**src/rtl/dsi_packet_assembler_pkg.sv**
```systemverilog
// Shared types, DSI constants and header ECC for the DSI packet assembler.
package dsi_packet_assembler_pkg;

    typedef enum logic [2:0] {
        StIdle,
        StHdr,
        StPayload,
        StCrcLo,
        StCrcHi
    } state_e;

    localparam logic [5:0]  DT_DCS_SHORT_WR = 6'h05;
    localparam logic [5:0]  DT_DCS_LONG_WR  = 6'h39;
    localparam logic [15:0] CRC_SEED        = 16'hFFFF;
    localparam logic [15:0] CRC_POLY_REFL   = 16'h8408;

    // d = {WC[15:8], WC[7:0], DI}; returns {2'b00, P5..P0}
    function automatic logic [7:0] dsi_ecc(input logic [23:0] d);
        logic [5:0] p;
        p[0] = d[0] ^ d[1] ^ d[2] ^ d[4] ^ d[5] ^ d[7] ^ d[10] ^ d[11] ^ d[13] ^ d[16]
             ^ d[20] ^ d[21] ^ d[22] ^ d[23];
        p[1] = d[0] ^ d[1] ^ d[3] ^ d[4] ^ d[6] ^ d[8] ^ d[10] ^ d[12] ^ d[14] ^ d[17]
             ^ d[20] ^ d[21] ^ d[22] ^ d[23];
        p[2] = d[0] ^ d[2] ^ d[3] ^ d[5] ^ d[6] ^ d[9] ^ d[11] ^ d[12] ^ d[15] ^ d[18]
             ^ d[20] ^ d[21] ^ d[22];
        p[3] = d[1] ^ d[2] ^ d[3] ^ d[7] ^ d[8] ^ d[9] ^ d[13] ^ d[14] ^ d[15] ^ d[19]
             ^ d[20] ^ d[21] ^ d[23];
        p[4] = d[4] ^ d[5] ^ d[6] ^ d[7] ^ d[8] ^ d[9] ^ d[16] ^ d[17] ^ d[18] ^ d[19]
             ^ d[20] ^ d[22] ^ d[23];
        p[5] = d[10] ^ d[11] ^ d[12] ^ d[13] ^ d[14] ^ d[15] ^ d[16] ^ d[17] ^ d[18]
             ^ d[19] ^ d[21] ^ d[22] ^ d[23];
        return {2'b00, p};
    endfunction

endpackage

```
**src/rtl/dsi_packet_assembler_crc16.sv**
```systemverilog
// Byte-wide CRC-16 (x^16+x^12+x^5+1, LSB-first) next-state function.
module dsi_crc16
    import dsi_packet_assembler_pkg::*;
(
    input  logic [15:0] crc_i,
    input  logic [7:0]  data_i,
    output logic [15:0] crc_o
);

    always_comb begin
        logic [15:0] c;
        c = crc_i ^ {8'h00, data_i};
        for (int i = 0; i < 8; i++) begin
            c = c[0] ? ((c >> 1) ^ CRC_POLY_REFL) : (c >> 1);
        end
        crc_o = c;
    end

endmodule

```
**src/rtl/dsi_packet_assembler.sv**
```systemverilog
// Serialises DSI short/long packets into the dsi_lane byte handshake, adding ECC and CRC.
module dsi_packet_assembler
    import dsi_packet_assembler_pkg::*;
#(
    parameter bit CRC_EN = 1'b1,
    parameter bit ECC_EN = 1'b1
) (
    input  logic        clk_base,
    input  logic        reset_n,
    input  logic        pkt_valid_i,
    output logic        pkt_ready_o,
    input  logic        pkt_long_i,
    input  logic        pkt_hs_i,
    input  logic [7:0]  pkt_di_i,
    input  logic [15:0] pkt_wc_i,
    input  logic        pl_valid_i,
    input  logic [7:0]  pl_data_i,
    output logic        pl_ready_o,
    input  logic        lane_data_ready_i,
    output logic        lane_data_write_o,
    output logic [7:0]  lane_data_o,
    output logic        lane_data_type_o,
    output logic        lane_end_of_frame_o,
    output logic        lane_dummy_frame_o,
    output logic        busy_o
);

    state_e      state_q;
    logic [1:0]  byte_idx_q;
    logic [7:0]  di_q;
    logic [15:0] wc_q;
    logic        long_q;
    logic        hs_q;
    logic [7:0]  ecc_q;
    logic [15:0] cnt_q;
    logic [15:0] crc_q;
    logic [15:0] crc_d;
    logic [15:0] crc_out;
    logic        write;
    logic [7:0]  byte_mux;

    dsi_crc16 u_crc (
        .crc_i  (crc_q),
        .data_i (pl_data_i),
        .crc_o  (crc_d)
    );

    assign crc_out = CRC_EN ? crc_q : 16'h0000;

    always_comb begin
        busy_o      = (state_q != StIdle);
        pkt_ready_o = (state_q == StIdle);
        pl_ready_o  = (state_q == StPayload) && lane_data_ready_i;
        write       = busy_o && lane_data_ready_i && ((state_q != StPayload) || pl_valid_i);

        byte_mux = 8'h00;
        unique case (state_q)
            StHdr: begin
                unique case (byte_idx_q)
                    2'd0: byte_mux = di_q;
                    2'd1: byte_mux = wc_q[7:0];
                    2'd2: byte_mux = wc_q[15:8];
                    2'd3: byte_mux = ecc_q;
                endcase
            end
            StPayload: byte_mux = pl_data_i;
            StCrcLo:   byte_mux = crc_out[7:0];
            StCrcHi:   byte_mux = crc_out[15:8];
            default:   byte_mux = 8'h00;
        endcase

        lane_data_write_o   = write;
        lane_dummy_frame_o  = write;
        lane_data_o         = write ? byte_mux : 8'h00;
        lane_data_type_o    = busy_o && hs_q;
        lane_end_of_frame_o = write && (((state_q == StHdr) && (byte_idx_q == 2'd3) && !long_q)
                                        || (state_q == StCrcHi));
    end

    always_ff @(posedge clk_base or negedge reset_n) begin
        if (!reset_n) begin
            state_q    <= StIdle;
            byte_idx_q <= 2'd0;
            di_q       <= 8'h00;
            wc_q       <= 16'h0000;
            long_q     <= 1'b0;
            hs_q       <= 1'b0;
            ecc_q      <= 8'h00;
            cnt_q      <= 16'h0000;
            crc_q      <= 16'h0000;
        end else begin
            unique case (state_q)
                StIdle: begin
                    if (pkt_valid_i) begin
                        di_q       <= pkt_di_i;
                        wc_q       <= pkt_wc_i;
                        long_q     <= pkt_long_i;
                        hs_q       <= pkt_hs_i;
                        ecc_q      <= ECC_EN ? dsi_ecc({pkt_wc_i, pkt_di_i}) : 8'h00;
                        crc_q      <= CRC_SEED;
                        byte_idx_q <= 2'd0;
                        state_q    <= StHdr;
                    end
                end
                StHdr: begin
                    if (write) begin
                        if (byte_idx_q == 2'd3) begin
                            if (!long_q) begin
                                state_q <= StIdle;
                            end else if (wc_q == 16'h0000) begin
                                state_q <= StCrcLo;
                            end else begin
                                cnt_q   <= wc_q;
                                state_q <= StPayload;
                            end
                        end else begin
                            byte_idx_q <= byte_idx_q + 2'd1;
                        end
                    end
                end
                StPayload: begin
                    if (write) begin
                        crc_q <= crc_d;
                        cnt_q <= cnt_q - 16'd1;
                        if (cnt_q == 16'd1) begin
                            state_q <= StCrcLo;
                        end
                    end
                end
                StCrcLo: begin
                    if (write) begin
                        state_q <= StCrcHi;
                    end
                end
                StCrcHi: begin
                    if (write) begin
                        state_q <= StIdle;
                    end
                end
                default: state_q <= StIdle;
            endcase
        end
    end

endmodule
```
**config.mk**
```make
export PLATFORM = asap7
export DESIGN_NAME = dsi_packet_assembler
export DESIGN_NICKNAME = d
export VERILOG_FILES = /design/src/rtl/dsi_packet_assembler_pkg.sv /design/src/rtl/dsi_packet_assembler_crc16.sv /design/src/rtl/dsi_packet_assembler.sv
export SDC_FILE = /design/constraint.sdc
export NUM_CORES = 1
export LEC_CHECK = 0
export BUFFER_PORTS_ARGS = -buffer_cell BUFx2_ASAP7_75t_R
export CORE_MARGIN = 1
export CORE_UTILIZATION = 45
export CORNER = WC
export CTS_CLUSTER_SIZE = 8
export DETAILED_ROUTE_END_ITERATION = 8
export PLACE_DENSITY = 0.65
export SLEW_MARGIN = 25
export SYNTH_ARGS = -nofsm -noshare
export SYNTH_HDL_FRONTEND = slang
export SYNTH_SLANG_ARGS = --single-unit
```
**constraint.sdc**
```tcl
# times in ps, capacitances in fF
create_clock -name clk_base -period 949 [get_ports clk_base]
set_clock_uncertainty 20 [all_clocks]
set_input_delay 47.45 -clock clk_base [delete_from_list [all_inputs] [get_ports clk_base]]
set_output_delay 47.45 -clock clk_base [all_outputs]
set_load 1 [all_outputs]
```
# [After elaboration in Yosys (flattened, before gate mapping)]
# Cells that the tools add are included.
[totals] register_bits=69 inputBits=39 output_inout_bits=15 wordCells=168
[op_classes] n_addsub=2 eq_ne=19 mux=34 n_bitwise=82 n_reduce_logical=22
[op_table] operator="16-bit 2-to-1 mux" n=15
[op_table] operator="1-bit XOR" n=73
[op_table] operator="16-bit case mux with 2 select lines" n=2
[op_table] operator="8-bit case mux with 4 select lines" n=2
[op_table] operator="2-bit inverter with 3-bit output" n=8
[op_table] operator="3-bit 2-to-1 mux" n=7
[op_table] operator="16-bit by 1-bit equality test with 1-bit output (second input constant)" n=1
[op_table] operator="16-bit zero test" n=1
[op_table] operator="2-bit inequality test (second input constant)" n=8
[op_table] operator="16-bit by 1-bit subtractor with 16-bit output (second input constant)" n=1
[op_table] operator="16-bit by 8-bit XOR with 16-bit output" n=1
[op_table] operator="3-bit case mux with 5 select lines" n=1
[op_table] operator="2-bit 2-to-1 mux" n=4
[op_table] operator="8-bit 2-to-1 mux" n=1
[op_table] operator="1-bit logical AND" n=7
[op_table] operator="7-bit AND reduction" n=1
[op_table] operator="3-bit by 2-bit equality test with 1-bit output (second input constant)" n=2
[op_table] operator="6-bit AND reduction" n=1
[op_table] operator="2-bit nonzero test" n=3
[op_table] operator="2-bit equality test (second input constant)" n=2
[op_table] operator="2-bit by 1-bit inequality test with 1-bit output (second input constant)" n=2
[op_table] operator="2-bit case mux with 2 select lines" n=1
[op_table] operator="4-bit AND reduction" n=1
[op_table] operator="3-bit by 1-bit equality test with 1-bit output (second input constant)" n=1
[op_table] operator="12 further kinds" n=13

# [Longest topological paths before layout]
# Gate-level depths: netlist of the first run.
[logic_depth] depth_word=19 mapped_depth=9 mapped_depth_nobuf=6

# [Cells and area by module]
# A second synthesis of the first run with hierarchy kept.
[unflattened] hier_cells=516 hier_area_um2=71.748
[modules_own_cells] mod="dsi_packet_assembler" n_inst=1 cells_per_inst=491 area_per_inst_um2=67.797 seq_area_each_um2=26.157
[modules_own_cells] mod="dsi_crc16" n_inst=1 cells_per_inst=25 area_per_inst_um2=3.951 seq_area_each_um2=0.000

# [Worst setup path after synthesis of the first run]
# OpenSTA, ideal clock, no wires.
[synth_path] kind="reg2reg" startpoint="register state_q[2]" endpoint="register cnt_q[10]" setup_time_ps=37.1 arrival_ps=405.3 required_ps=891.9 path_slack_ps=486.6 path_stages_with_launch=10 n_path_buf=3 synth_period_minus_slack_ps=462.4 path_cell_list="DFFASRHQNx1 -> BUFx6f -> AND2x4 -> AND2x2 -> AO32x1 -> OA211x2 -> BUFx6f -> BUFx6f -> AO21x1 -> OAI21x1"
[synth_via] elab_chain_len=5 elab_cells_between_ends=15 cone_classes="eq/ne (8); mux (1); reduce/logical (6)"
[synth_lines] item="from (decl)" line="dsi_packet_assembler.sv:28" source="state_e state_q;"
[synth_lines] item="from (signal assigned)" line="dsi_packet_assembler.sv:82" source="state_q <= StIdle;"
[synth_lines] item="from (signal assigned)" line="dsi_packet_assembler.sv:102" source="state_q <= StHdr;"
[synth_lines] item="from (signal assigned)" line="dsi_packet_assembler.sv:109" source="state_q <= StIdle;"
[synth_lines] item="3-bit by 2-bit inequality test with 1-bit output / 3-bit nonzero test (equally long branches)" line="dsi_packet_assembler.sv:54, dsi_packet_assembler.sv:51"
[synth_lines] item="1-bit logical OR / 1-bit logical AND (equally long branches)" line="dsi_packet_assembler.sv:54" source="write = busy_o && lane_data_ready_i && ((state_q != StPayload) || pl_valid_i);"
[synth_lines] item="1-bit logical AND" line="dsi_packet_assembler.sv:54"
[synth_lines] item="2-bit inequality test (no source line)"
[synth_lines] item="6-bit AND reduction (no source line)"
[synth_lines] item="to (signal assigned)" line="dsi_packet_assembler.sv:113" source="cnt_q <= wc_q;"
[synth_lines] item="to (signal assigned)" line="dsi_packet_assembler.sv:124" source="cnt_q <= cnt_q - 16'd1;"
[synth_lines] item="to (decl)" line="dsi_packet_assembler.sv:35" source="logic [15:0] cnt_q;"
# Parallel ways exist; a longest one is shown, timed or not.
# A chain may end at the register's enable or synchronous reset.

# [Worst setup path after layout of the first run]
[layout_path] startpoint="register state_q[0]" endpoint="output lane_data_o[1]"
[layout_via] elab_chain_len=4 elab_cells_between_ends=11 cone_classes="eq/ne (5); mux (2); reduce/logical (4)"
[layout_lines] item="branches (longest 3 deep; another with 8-bit case mux with 4 select lines)"
[layout_lines] item="8-bit 2-to-1 mux *" line="dsi_packet_assembler.sv:74" source="lane_data_o = write ? byte_mux : 8'h00;"
[layout_lines] item="to (decl)" line="dsi_packet_assembler.sv:21" source="output logic [7:0] lane_data_o,"
# Every way passes the cells marked *.

==> reports/results.ini, run 1 <==
[detailed_routing]
drt_iter0_markers = 142
num_vias = 5242
firstDrtPassIters = 4
via_per_inst = 6.93
ant_nets = 0
drc = 0
drt-total-wl_um = 1580
wl_per_cell_um = 2.09

[global_routing]
grt_util_m2_pct = 22.1
grt_pass1_vias = 4784
grt_use_total_pct = 9.24
use_m3_pct = 18.3
grt_max_degree = 39
busiest_layer = M2
grt_pass1_wl_um = 2470
grt_overflow = 0
use_m4_pct = 2.10

[finish]
antenna_cells = 0
utilization_pct = 54.1
area_growth_pct = 18.0
multi_input_area_um2 = 40.9
fin_nets = 699
regArea_um2 = 26.2
nFillCells = 850
drive_gt1_share_pct = 40.1
final_area_um2 = 84.6

[floorplan]
ioPinCount = 54
start_util_pct = 45.9
dieArea_um2 = 214
die_y_um = 14.6
die_x_um = 14.6
rows = 46
core-area_um2 = 156

[setup_path]
crit_buf_inv = 2
cp.arrival_ps = 564
end_kind = output port
crit_family = flip-flops
worstSetupStartpointType = flip-flop
r2r_start = state_q[2]
crit_chain = BUFx2, AND2x2, NAND2x1, OA222x2, NOR2x1, BUFx2
critPathSlowestCell = DFFASRHQNx1
cpPeakStageDelay_ps = 141
reg2regPathDepth = 6
r2r-end = cnt_q[15]
path_depth = 6
crit_top_cell = BUFx2
cp_max_fo = 20
cp.required_ps = 882
r2r_slack_ps = 339
critPathKind = reg2out

[cts]
clk_latency_ps = 93
cts_made_buffers = 9
clk_pin_slew_worst_paths_ps = 36
clock_sinks = 69
htreeDepth = 3
cts-root-buf = BUFx4
post_cts.repair.setup_buffers = 0
cts_tree = done
cts_buffer_depth = 2

[yosys]
avgSynthCellArea_um2 = 0.142
synth_cell_types = 33
synth_flop_cell = DFFASRHQNx1
synth_common_cells = DFFASRHQNx1 (69), XNOR2x2 (61), AO21x1 (58)
syn-cell-area_um2 = 71.7
synth_warnings = 1
yosys_register_bits = 69
synth_area_leaders = DFFASRHQNx1 (36%), XNOR2x2 (14%), AO21x1 (7.1%)
synth_most_common_cell = DFFASRHQNx1
yosysTopAreaCell = DFFASRHQNx1
synth.top_cell.area_share_pct = 36.5
synth_async_sr_flop_share_pct = 100
syn_inst = 506
yosysSeqAreaShare_pct = 36.5

[run_status]
status = finished clean

[hold_path]
hp-class = in2reg
hold_start = lane_data_ready_i
holdPathStages = 4
whs_endpoint = byte_idx_q[1]

[pwr]
cellLeakagePower_nw = 780
ir_drop_mv = 1.33
power_mw = 0.474
p_per_area_nw_per_um2 = 5610

[sta]
tightest_slew_ps = 214
maxSlewViolCount = 0
setup_viol_count_final = 0
setup-tns-final_ps = 0
period_minus_slack_ps = 632
timing.final.crit_share_pct = 66.6
grt_setup_unrepaired = false
finalHoldViolCount = 0
fmax_mhz = 1580
relSlewSlack_pct = 33.3

[job]
cap_violations = 0

[place]
place_congestion = 0.566
place_area_um2 = 78.9
portBuffers = 53
dp_hpwl_um = 1160

-- repair_timing --
action	4_1_cts	5_1_grt
endpoints found under the hold margin	64	1
hold buffers	44	1
endpoints found under the setup margin	0	0
-- cells in the final DEF (no fill, tap or decap), types with 2 or more instances in the layout --
master,n
DFFASRHQNx1,69
AOI21x1,19
AND3x1,36
BUFx4,9
NAND2x1,27
BUFx2,105
AO32x1,6
AND4x1,10
AOI22x1,4
BUFx8,3
AOI211x1,3
OR3x1,10
OA211x2,10
TIEHIx1,69
BUFx3,2
AO22x2,2
OA21x2,23
BUFx10,2
OAI21x1,11
OR2x2,2
AND2x2,17
AO21x1,58
OA222x2,8
AO22x1,3
NOR2x1,31
AND5x1,2
XNOR2x2,61
INVx1,39
XOR2x2,13
BUFx6f,2
OA22x2,2
-- flip-flops by register name (all words and copies together), names as in the netlist --
name / flops
state_q: 3
wc_q: 16
crc_out: 16
ecc_q: 6
di_q: 8
byte_idx_q: 2
hs_q: 1
long_q: 1
cnt_q: 16
-- worst min-delay path: stages --
cell and delay (ps):
BUFx2 35, OAI21x1 20, OR3x1 29, OAI21x1 12
-- logic make-up after synthesis --
group | after synthesis | share of synthesized area [%]
AOI/OAI and AO/OA | 150 | 22.8
and+or+nand+nor | 138 | 17.6
xor gates and xnor gates | 74 | 16.6
buffers and inverters | 74 | 6.45
DFF | 69 | 36.5
other | 1 | 0.0610
-- where the power goes --
part	internal [mW]	total [mW]	leakage, nW	switching, mW
sequential	0.112	0.148	171	0.0360
clock	0.0266	0.0498	30.9	0.0232
combinational	0.151	0.276	578	0.124
-- metal layers --
metal	routed length (um)	up-vias
M5	45	0
M4	127	52
M3	781	296
M2	623	2924
M1	-	1970
M7	0	-
M6	0	0
-- stage by stage --
| stage | cells | hold WS [ps] | setup slack [ps] |
|---|---|---|---|
| 2_1_floorplan | 574 | -0.798 | 487 |
| 3_3_place_gp | 692 | 64.0 | 357 |
| 3_5_place_dp | 692 | 64.0 | 345 |
| 4_1_cts | 751 | 1.96 | 284 |
| 5_1_grt | 756 | 0.970 | 296 |
| 6_report | 756 | 5.78 | 317 |
-- worst max-delay path by stage --
| stage | slack [ps] | end | startpoint |
|---|---|---|---|
| after floorplan | 487 | cnt_q[10] | state_q[2] |
| after global placement | 357 | cnt_q[15] | state_q[2] |
| after detailed placement | 345 | cnt_q[15] | state_q[2] |
| after CTS | 284 | lane_dummy_frame_o | state_q[1] |
| after global routing | 296 | lane_data_o[5] | state_q[0] |
| final | 317 | lane_data_o[1] | state_q[0] |
-- cell type report --
class                      instances  share of cell area (%)
inverter                          40                    2.09
tap                               92                    3.17
clock buffer                      15                    2.12
tie                               69                    3.57
sequential                        69                    30.9
timing repair buffer             109                    9.81
multi-input combinational        362                    48.3
Power figures use the tool's default switching activity.
==> inputs of run 2 (changes only) <==
==> constraint.sdc (replaced) <==
# times in ps, capacitances in fF
create_clock -name clk_base -period 595 [get_ports clk_base]
set_clock_uncertainty 20 [all_clocks]
set_input_delay 29.75 -clock clk_base [delete_from_list [all_inputs] [get_ports clk_base]]
set_output_delay 29.75 -clock clk_base [all_outputs]
set_load 1 [all_outputs]
==> run 2 against run 1 <==
Hold slack got worse by 0.88 ps. Design area is 3.9% higher. Non-clock buffer count is 43 higher. Flip-flop and latch count stayed put. Sequential power grew 54%. Setup slack worse by 280 ps. Sequential share of layout area decreased by 1.2 points. Final cell count up 5.8%. Critical endpoint is now lane_data_o[2]. Global-route usage grew 0.057 points.
==> reports/results.ini, run 2 (synthesis results as in run 1) <==
[pwr]
intPower_mw = 0.470  ; +62%
sequentialPowerShare_pct = 29.6  ; -1.7 points
swShare_pct = 38.8  ; +0.069 points
cellLeakagePower_nw = 839  ; +7.5%
pwr-share-clk_pct = 10.2  ; -0.3 points
ir_drop_mv = 2.31  ; +74%
p_switching_mw = 0.298  ; +62%
comb_power_share_pct = 60.1  ; +1.9 points
power_mw = 0.769  ; +62%
p_per_area_nw_per_um2 = 8750  ; +56%

[sta]
layout_setup_ws_ps = 34.3  ; -283 ps
finalHoldViolCount = 0  ; unchanged
tightest_slew_ps = 178  ; -36.0 ps
timing.final.crit_share_pct = 94.2
period_minus_slack_ps = 561
setup-tns-final_ps = 0  ; unchanged
maxSlewViolCount = 0  ; unchanged
relSlewSlack_pct = 44.5  ; +11 points
grt_setup_unrepaired = false
setup_viol_count_final = 0  ; unchanged
fmax_mhz = 1780

[global_routing]
grt_overflow = 0  ; unchanged
grt_use_total_pct = 9.30  ; +0.057 points
use_m3_pct = 19.0  ; +0.60 points
grt_max_degree = 24  ; -38%
busiest_layer = M2
grt_pass1_wl_um = 2510  ; +1.7%
grt_pass1_vias = 5103  ; +6.7%
use_m4_pct = 2.29  ; +0.19 points
grt_util_m2_pct = 21.1  ; -1.0 points

[setup_path]
critPathSlowestCell = DFFASRHQNx1
cp_max_fo = 9  ; -55%
worstSetupStartpointType = flip-flop
critPathKind = reg2out
cpPeakStageDelay_ps = 129  ; -12 ps
r2r_start = state_q[1]
cp.arrival_ps = 511  ; -53 ps
crit_top_cell = BUFx2
crit_start = state_q[1]
cp.required_ps = 545  ; -336 ps
end_kind = output port
crit_chain = INVx2, BUFx2, NAND2x1, OAI21x1, OR2x2, NOR2x1, BUFx2

[hold_path]
hp-class = in2reg
hold_start = pl_data_i[0]

[cts]
htreeDepth = 3  ; unchanged
clk_latency_ps = 94  ; about the same
cts_tree = done
clock_sinks = 69  ; unchanged
clk_pin_slew_worst_paths_ps = 33  ; -3 ps
cts_made_buffers = 9  ; unchanged
cts-root-buf = BUFx4
cts_buffer_depth = 2  ; unchanged

[place]
portBuffers = 53  ; unchanged
place_ws_ps = 56.5  ; -289 ps
place_congestion = 0.560  ; -0.97%
dp_hpwl_um = 1220  ; +4.8%

[floorplan]
start_util_pct = 45.9  ; unchanged
die_y_um = 14.6  ; unchanged
core-area_um2 = 156  ; unchanged
dieArea_um2 = 214  ; unchanged
die_x_um = 14.6  ; unchanged
rows = 46  ; unchanged
ioPinCount = 54  ; unchanged

[detailed_routing]
drc = 0  ; unchanged
wl_m3_um = 797  ; +2.0%
firstDrtPassIters = 4  ; unchanged
wl_per_cell_um = 1.98  ; -5.0%
ant_nets = 0  ; unchanged
num_vias = 5417  ; +3.3%
via_per_inst = 6.77  ; -2.3%
drt-total-wl_um = 1590  ; +0.51%
drt_iter0_markers = 122  ; -14%
wl_m4_um = 126  ; -0.79%
wl_m2_um = 607  ; -2.6%

[run_status]
status = finished clean

[finish]
drive_gt1_share_pct = 43.8  ; +3.7 points
area_growth_pct = 22.6
final_cell_mix = BUFx2 (146), DFFASRHQNx1 (69), TIEHIx1 (69)
fin_nets = 742  ; +6.2%
layout_commonest_cell = BUFx2
antenna_cells = 0  ; unchanged

[job]
cap_violations = 0  ; unchanged

==> run 2: final timing paths <==
path | to | slack, ps | depth (start not counted)
hold reg to reg | cnt_q[15] | 69 | 1
hold / removal | crc_out[8] | 5 | 4
min in group asynchronous | crc_out[10] | 5 | 5
setup reg to reg | cnt_q[0] | 66 | 6
max in group asynchronous | di_q[6] | 420 | 7
setup / recovery | lane_data_o[2] | 34 | 7
==> run 2: worst max-delay path, delay by kind of cell, from the launching register on <==
family / cells / cell delay [ps]
AOI/OAI and AO/OA: 1 / 42
buffers and inverters: 3 / 104
DFF: 1 / 129
and+or+nand+nor: 3 / 141
==> run 2: metal layers <==
layer | part of all wire (%) | vias to the layer above
M1 | - | 2057
M2 | 38 | 3003
M3 | 50 | 303
M4 | 7.9 | 54
M5 | 3.5 | 0
M6 | 0 | 0
M7 | 0 | -
==> run 2: layout make-up <==
| cell class | instances | area (um^2) |
|---|---|---|
| clock buffer | 14 | 1.65 |
| clock inverter | 2 | 0.160 |
| fill | 842 | 68.4 |
| inverter | 40 | 1.76 |
| multi-input combinational | 362 | 40.9 |
| sequential | 69 | 26.2 |
| tap | 92 | 2.68 |
| tie | 69 | 3.02 |
| timing repair buffer | 152 | 11.6 |
==> run 2: what timing repair did <==
item / 4_1_cts / 5_1_grt
hold buffers: 72 / 3
setup buffers: 0 / 1
hold endpoints to repair: 100 / 3
gates resized for setup: 1 / 0
setup endpoints to repair: 8 / 4
==> run 2: metrics by stage <==
step	instance area (um^2)	utilization (%)	hold WS [ps]	cells
final	87.9	56.2	4.91	800
after global routing	87.9	56.2	0.686	800
after detailed placement	80.5	51.5	13.2	708
after CTS	87.6	56.1	0.767	796
after global placement	80.0	51.2	46.4	706
after floorplan	74.6	-	-18.5	574
==> run 2: power by group through the flow <==
stage / Clock [mW] / Combinational [mW] / Sequential (mW)
floorplan: 0 / 0.397 / 0.220
global placement: 0 / 0.441 / 0.231
detailed placement: 0 / 0.447 / 0.231
CTS: 0.0793 / 0.460 / 0.228
global route: 0.0833 / 0.484 / 0.231
finish: 0.0788 / 0.463 / 0.228
==> inputs of run 3 (changes only) <==
--- a/config.mk
+++ b/config.mk
@@ -11,7 +11,7 @@
 export CORNER = WC
 export CTS_CLUSTER_SIZE = 8
 export DETAILED_ROUTE_END_ITERATION = 8
-export PLACE_DENSITY = 0.65
+export PLACE_DENSITY = 0.76
 export SLEW_MARGIN = 25
 export SYNTH_ARGS = -nofsm -noshare
 export SYNTH_HDL_FRONTEND = slang
==> run 3 against run 2 <==
Non-clock buffer count shrank 17. Sequential power hardly changed. Clock-buffer cell count did not move. Via count shrank 0.90%. Critical path type unchanged. Largest cell class unchanged.
==> reports/results.ini, run 3 (synthesis results as in run 1) <==
[run_status]
status = finished clean

[finish]
fin_nets = 725  ; -2.3%
layout_commonest_cell = BUFx2
nFillCells = 767  ; -8.9%
multi_input_area_um2 = 40.9  ; +0.14%
instances_no_fill = 783  ; -2.1%
antenna_cells = 0  ; unchanged
regArea_um2 = 26.2  ; unchanged
drive_gt1_share_pct = 42.5  ; -1.2 points
final_cell_mix = BUFx2 (127), DFFASRHQNx1 (69), TIEHIx1 (69)
area_growth_pct = 20.8

[cts]
clk_latency_ps = 91  ; -3 ps
cts_buffer_depth = 2  ; unchanged
cts_tree = done
htreeDepth = 3  ; unchanged
clk_pin_slew_worst_paths_ps = 35  ; +2 ps
cts_made_buffers = 9  ; unchanged
clock_sinks = 69  ; unchanged
cts-root-buf = BUFx4

[sta]
grt_setup_unrepaired = false
fmax_mhz = 1760  ; -1.2%
finalHoldViolCount = 0  ; unchanged
relSlewSlack_pct = 45.9  ; +1.4 points
setup-tns-final_ps = 0  ; unchanged
setup_viol_count_final = 0  ; unchanged
maxSlewViolCount = 0  ; unchanged
tightest_slew_ps = 173  ; -4.42 ps
period_minus_slack_ps = 567  ; +6.72 ps
timing.final.crit_share_pct = 95.4  ; +1.1 points

[place]
portBuffers = 53  ; unchanged
place_congestion = 0.570  ; +1.7%
dp_hpwl_um = 1160  ; -4.9%
placed_cells = 701  ; -0.99%

[setup_path]
cp.required_ps = 545  ; about the same
critPathSlowestCell = DFFASRHQNx1
cp_max_fo = 24  ; +15
critPathKind = reg2out
end_kind = output port
cp.arrival_ps = 518  ; +7 ps
crit_chain = BUFx3, AND2x2, NAND2x1, OA222x2, NOR2x1, BUFx2
worstSetupStartpointType = flip-flop
cpPeakStageDelay_ps = 120  ; -9 ps

[floorplan]
core-area_um2 = 156  ; unchanged
start_util_pct = 45.9  ; unchanged
ioPinCount = 54  ; unchanged
die_y_um = 14.6  ; unchanged
rows = 46  ; unchanged
dieArea_um2 = 214  ; unchanged
die_x_um = 14.6  ; unchanged

[pwr]
p_per_area_nw_per_um2 = 8870  ; +1.4%
cellLeakagePower_nw = 819  ; -2.3%
ir_drop_mv = 2.43  ; +5.0%

[detailed_routing]
top_layer_used = M5
drt_iter0_markers = 104  ; -15%
drc = 0  ; unchanged
num_vias = 5368  ; -0.90%
wl_m3_um = 804  ; +0.88%
drt-total-wl_um = 1550  ; -2.1%
ant_nets = 0  ; unchanged
via_per_inst = 6.86  ; +1.2%
wl_m4_um = 151  ; +20%
firstDrtPassIters = 4  ; unchanged
wl_per_cell_um = 1.98  ; about the same
wl_m2_um = 530  ; -13%

[global_routing]
grt_pass1_vias = 5074  ; -0.57%
grt_pass1_wl_um = 2450  ; -2.4%
grt_max_degree = 46  ; +92%
grt_overflow = 0  ; unchanged
grt_use_total_pct = 8.99  ; -0.31 points

[hold_path]
hp-class = in2reg

[job]
cap_violations = 0  ; unchanged

run 3: cell types whose count changed in the layout (fill, tap and decap cells not counted), sizes merged:
cell | before | now
BUF | 166 | 149
run 3: routing by layer:
layer | up-vias | GRT usage [%]
M1 | 2023 | -
M2 | 2916 | 20.0
M3 | 363 | 18.9
M4 | 66 | 1.64
M5 | 0 | 3.16
M6 | 0 | 0
M7 | - | 0
run 3: critical path, delay by kind of cell, from the launching register on:
| family | cells | cell delay, ps |
|---|---|---|
| buffers and inverters | 2 | 112 |
| AO/OA/AOI/OAI | 1 | 74 |
| flip-flops | 1 | 120 |
| AND/OR/NAND/NOR | 3 | 119 |
run 3: per-stage QoR:
stage / utilization [%] / hold slack (ps) / setup slack [ps] / instance area, um^2 / power (mW)
after global routing: 55.4 / 1.22 / 9.53 / 86.6 / 0.796
after detailed placement: 51.0 / 46.1 / 67.1 / 79.8 / 0.675
after floorplan: - / -18.5 / 133 / 74.6 / 0.617
final: 55.4 / 4.52 / 27.6 / 86.6 / 0.768
after CTS: 55.3 / 1.68 / 3.10 / 86.4 / 0.765
after global placement: 51.0 / 46.0 / 69.1 / 79.8 / 0.668
run 3: layout make-up:
| cell class | count | share of cell area (%) |
|---|---|---|
| multi-input combinational | 362 | 47.2 |
| sequential | 69 | 30.2 |
| timing repair buffer | 135 | 11.8 |
| tie | 69 | 3.49 |
| tap | 92 | 3.10 |
| inverter | 40 | 2.04 |
| clock buffer | 14 | 1.99 |
| clock inverter | 2 | 0.185 |
run 3: path summary, 6_finish.rpt:
path	startpoint	endpoint	slack, ps	cells after the start
setup / recovery	state_q[0]	lane_data_o[1]	28	6
hold / removal	pkt_di_i[3]	di_q[3]	5	4
setup reg to reg	state_q[1]	cnt_q[3]	62	7
hold reg to reg	cnt_q[15]	cnt_q[15]	74	1
max in group asynchronous	reset_n	cnt_q[7]	493	5
min in group asynchronous	reset_n	crc_out[4]	12	5
run 3: where the power goes:
part	leakage, nW	switching (mW)	internal (mW)	total [mW]
registers	171	0.0490	0.179	0.228
clock network	32.4	0.0376	0.0424	0.0800
logic	616	0.211	0.248	0.460
run 3: repair_timing:
item                                   in CTS  in global routing
setup buffers                               0                  0
hold buffers                               64                  2
endpoints found under the hold margin      74                  1
setup endpoints to repair                   0                 10
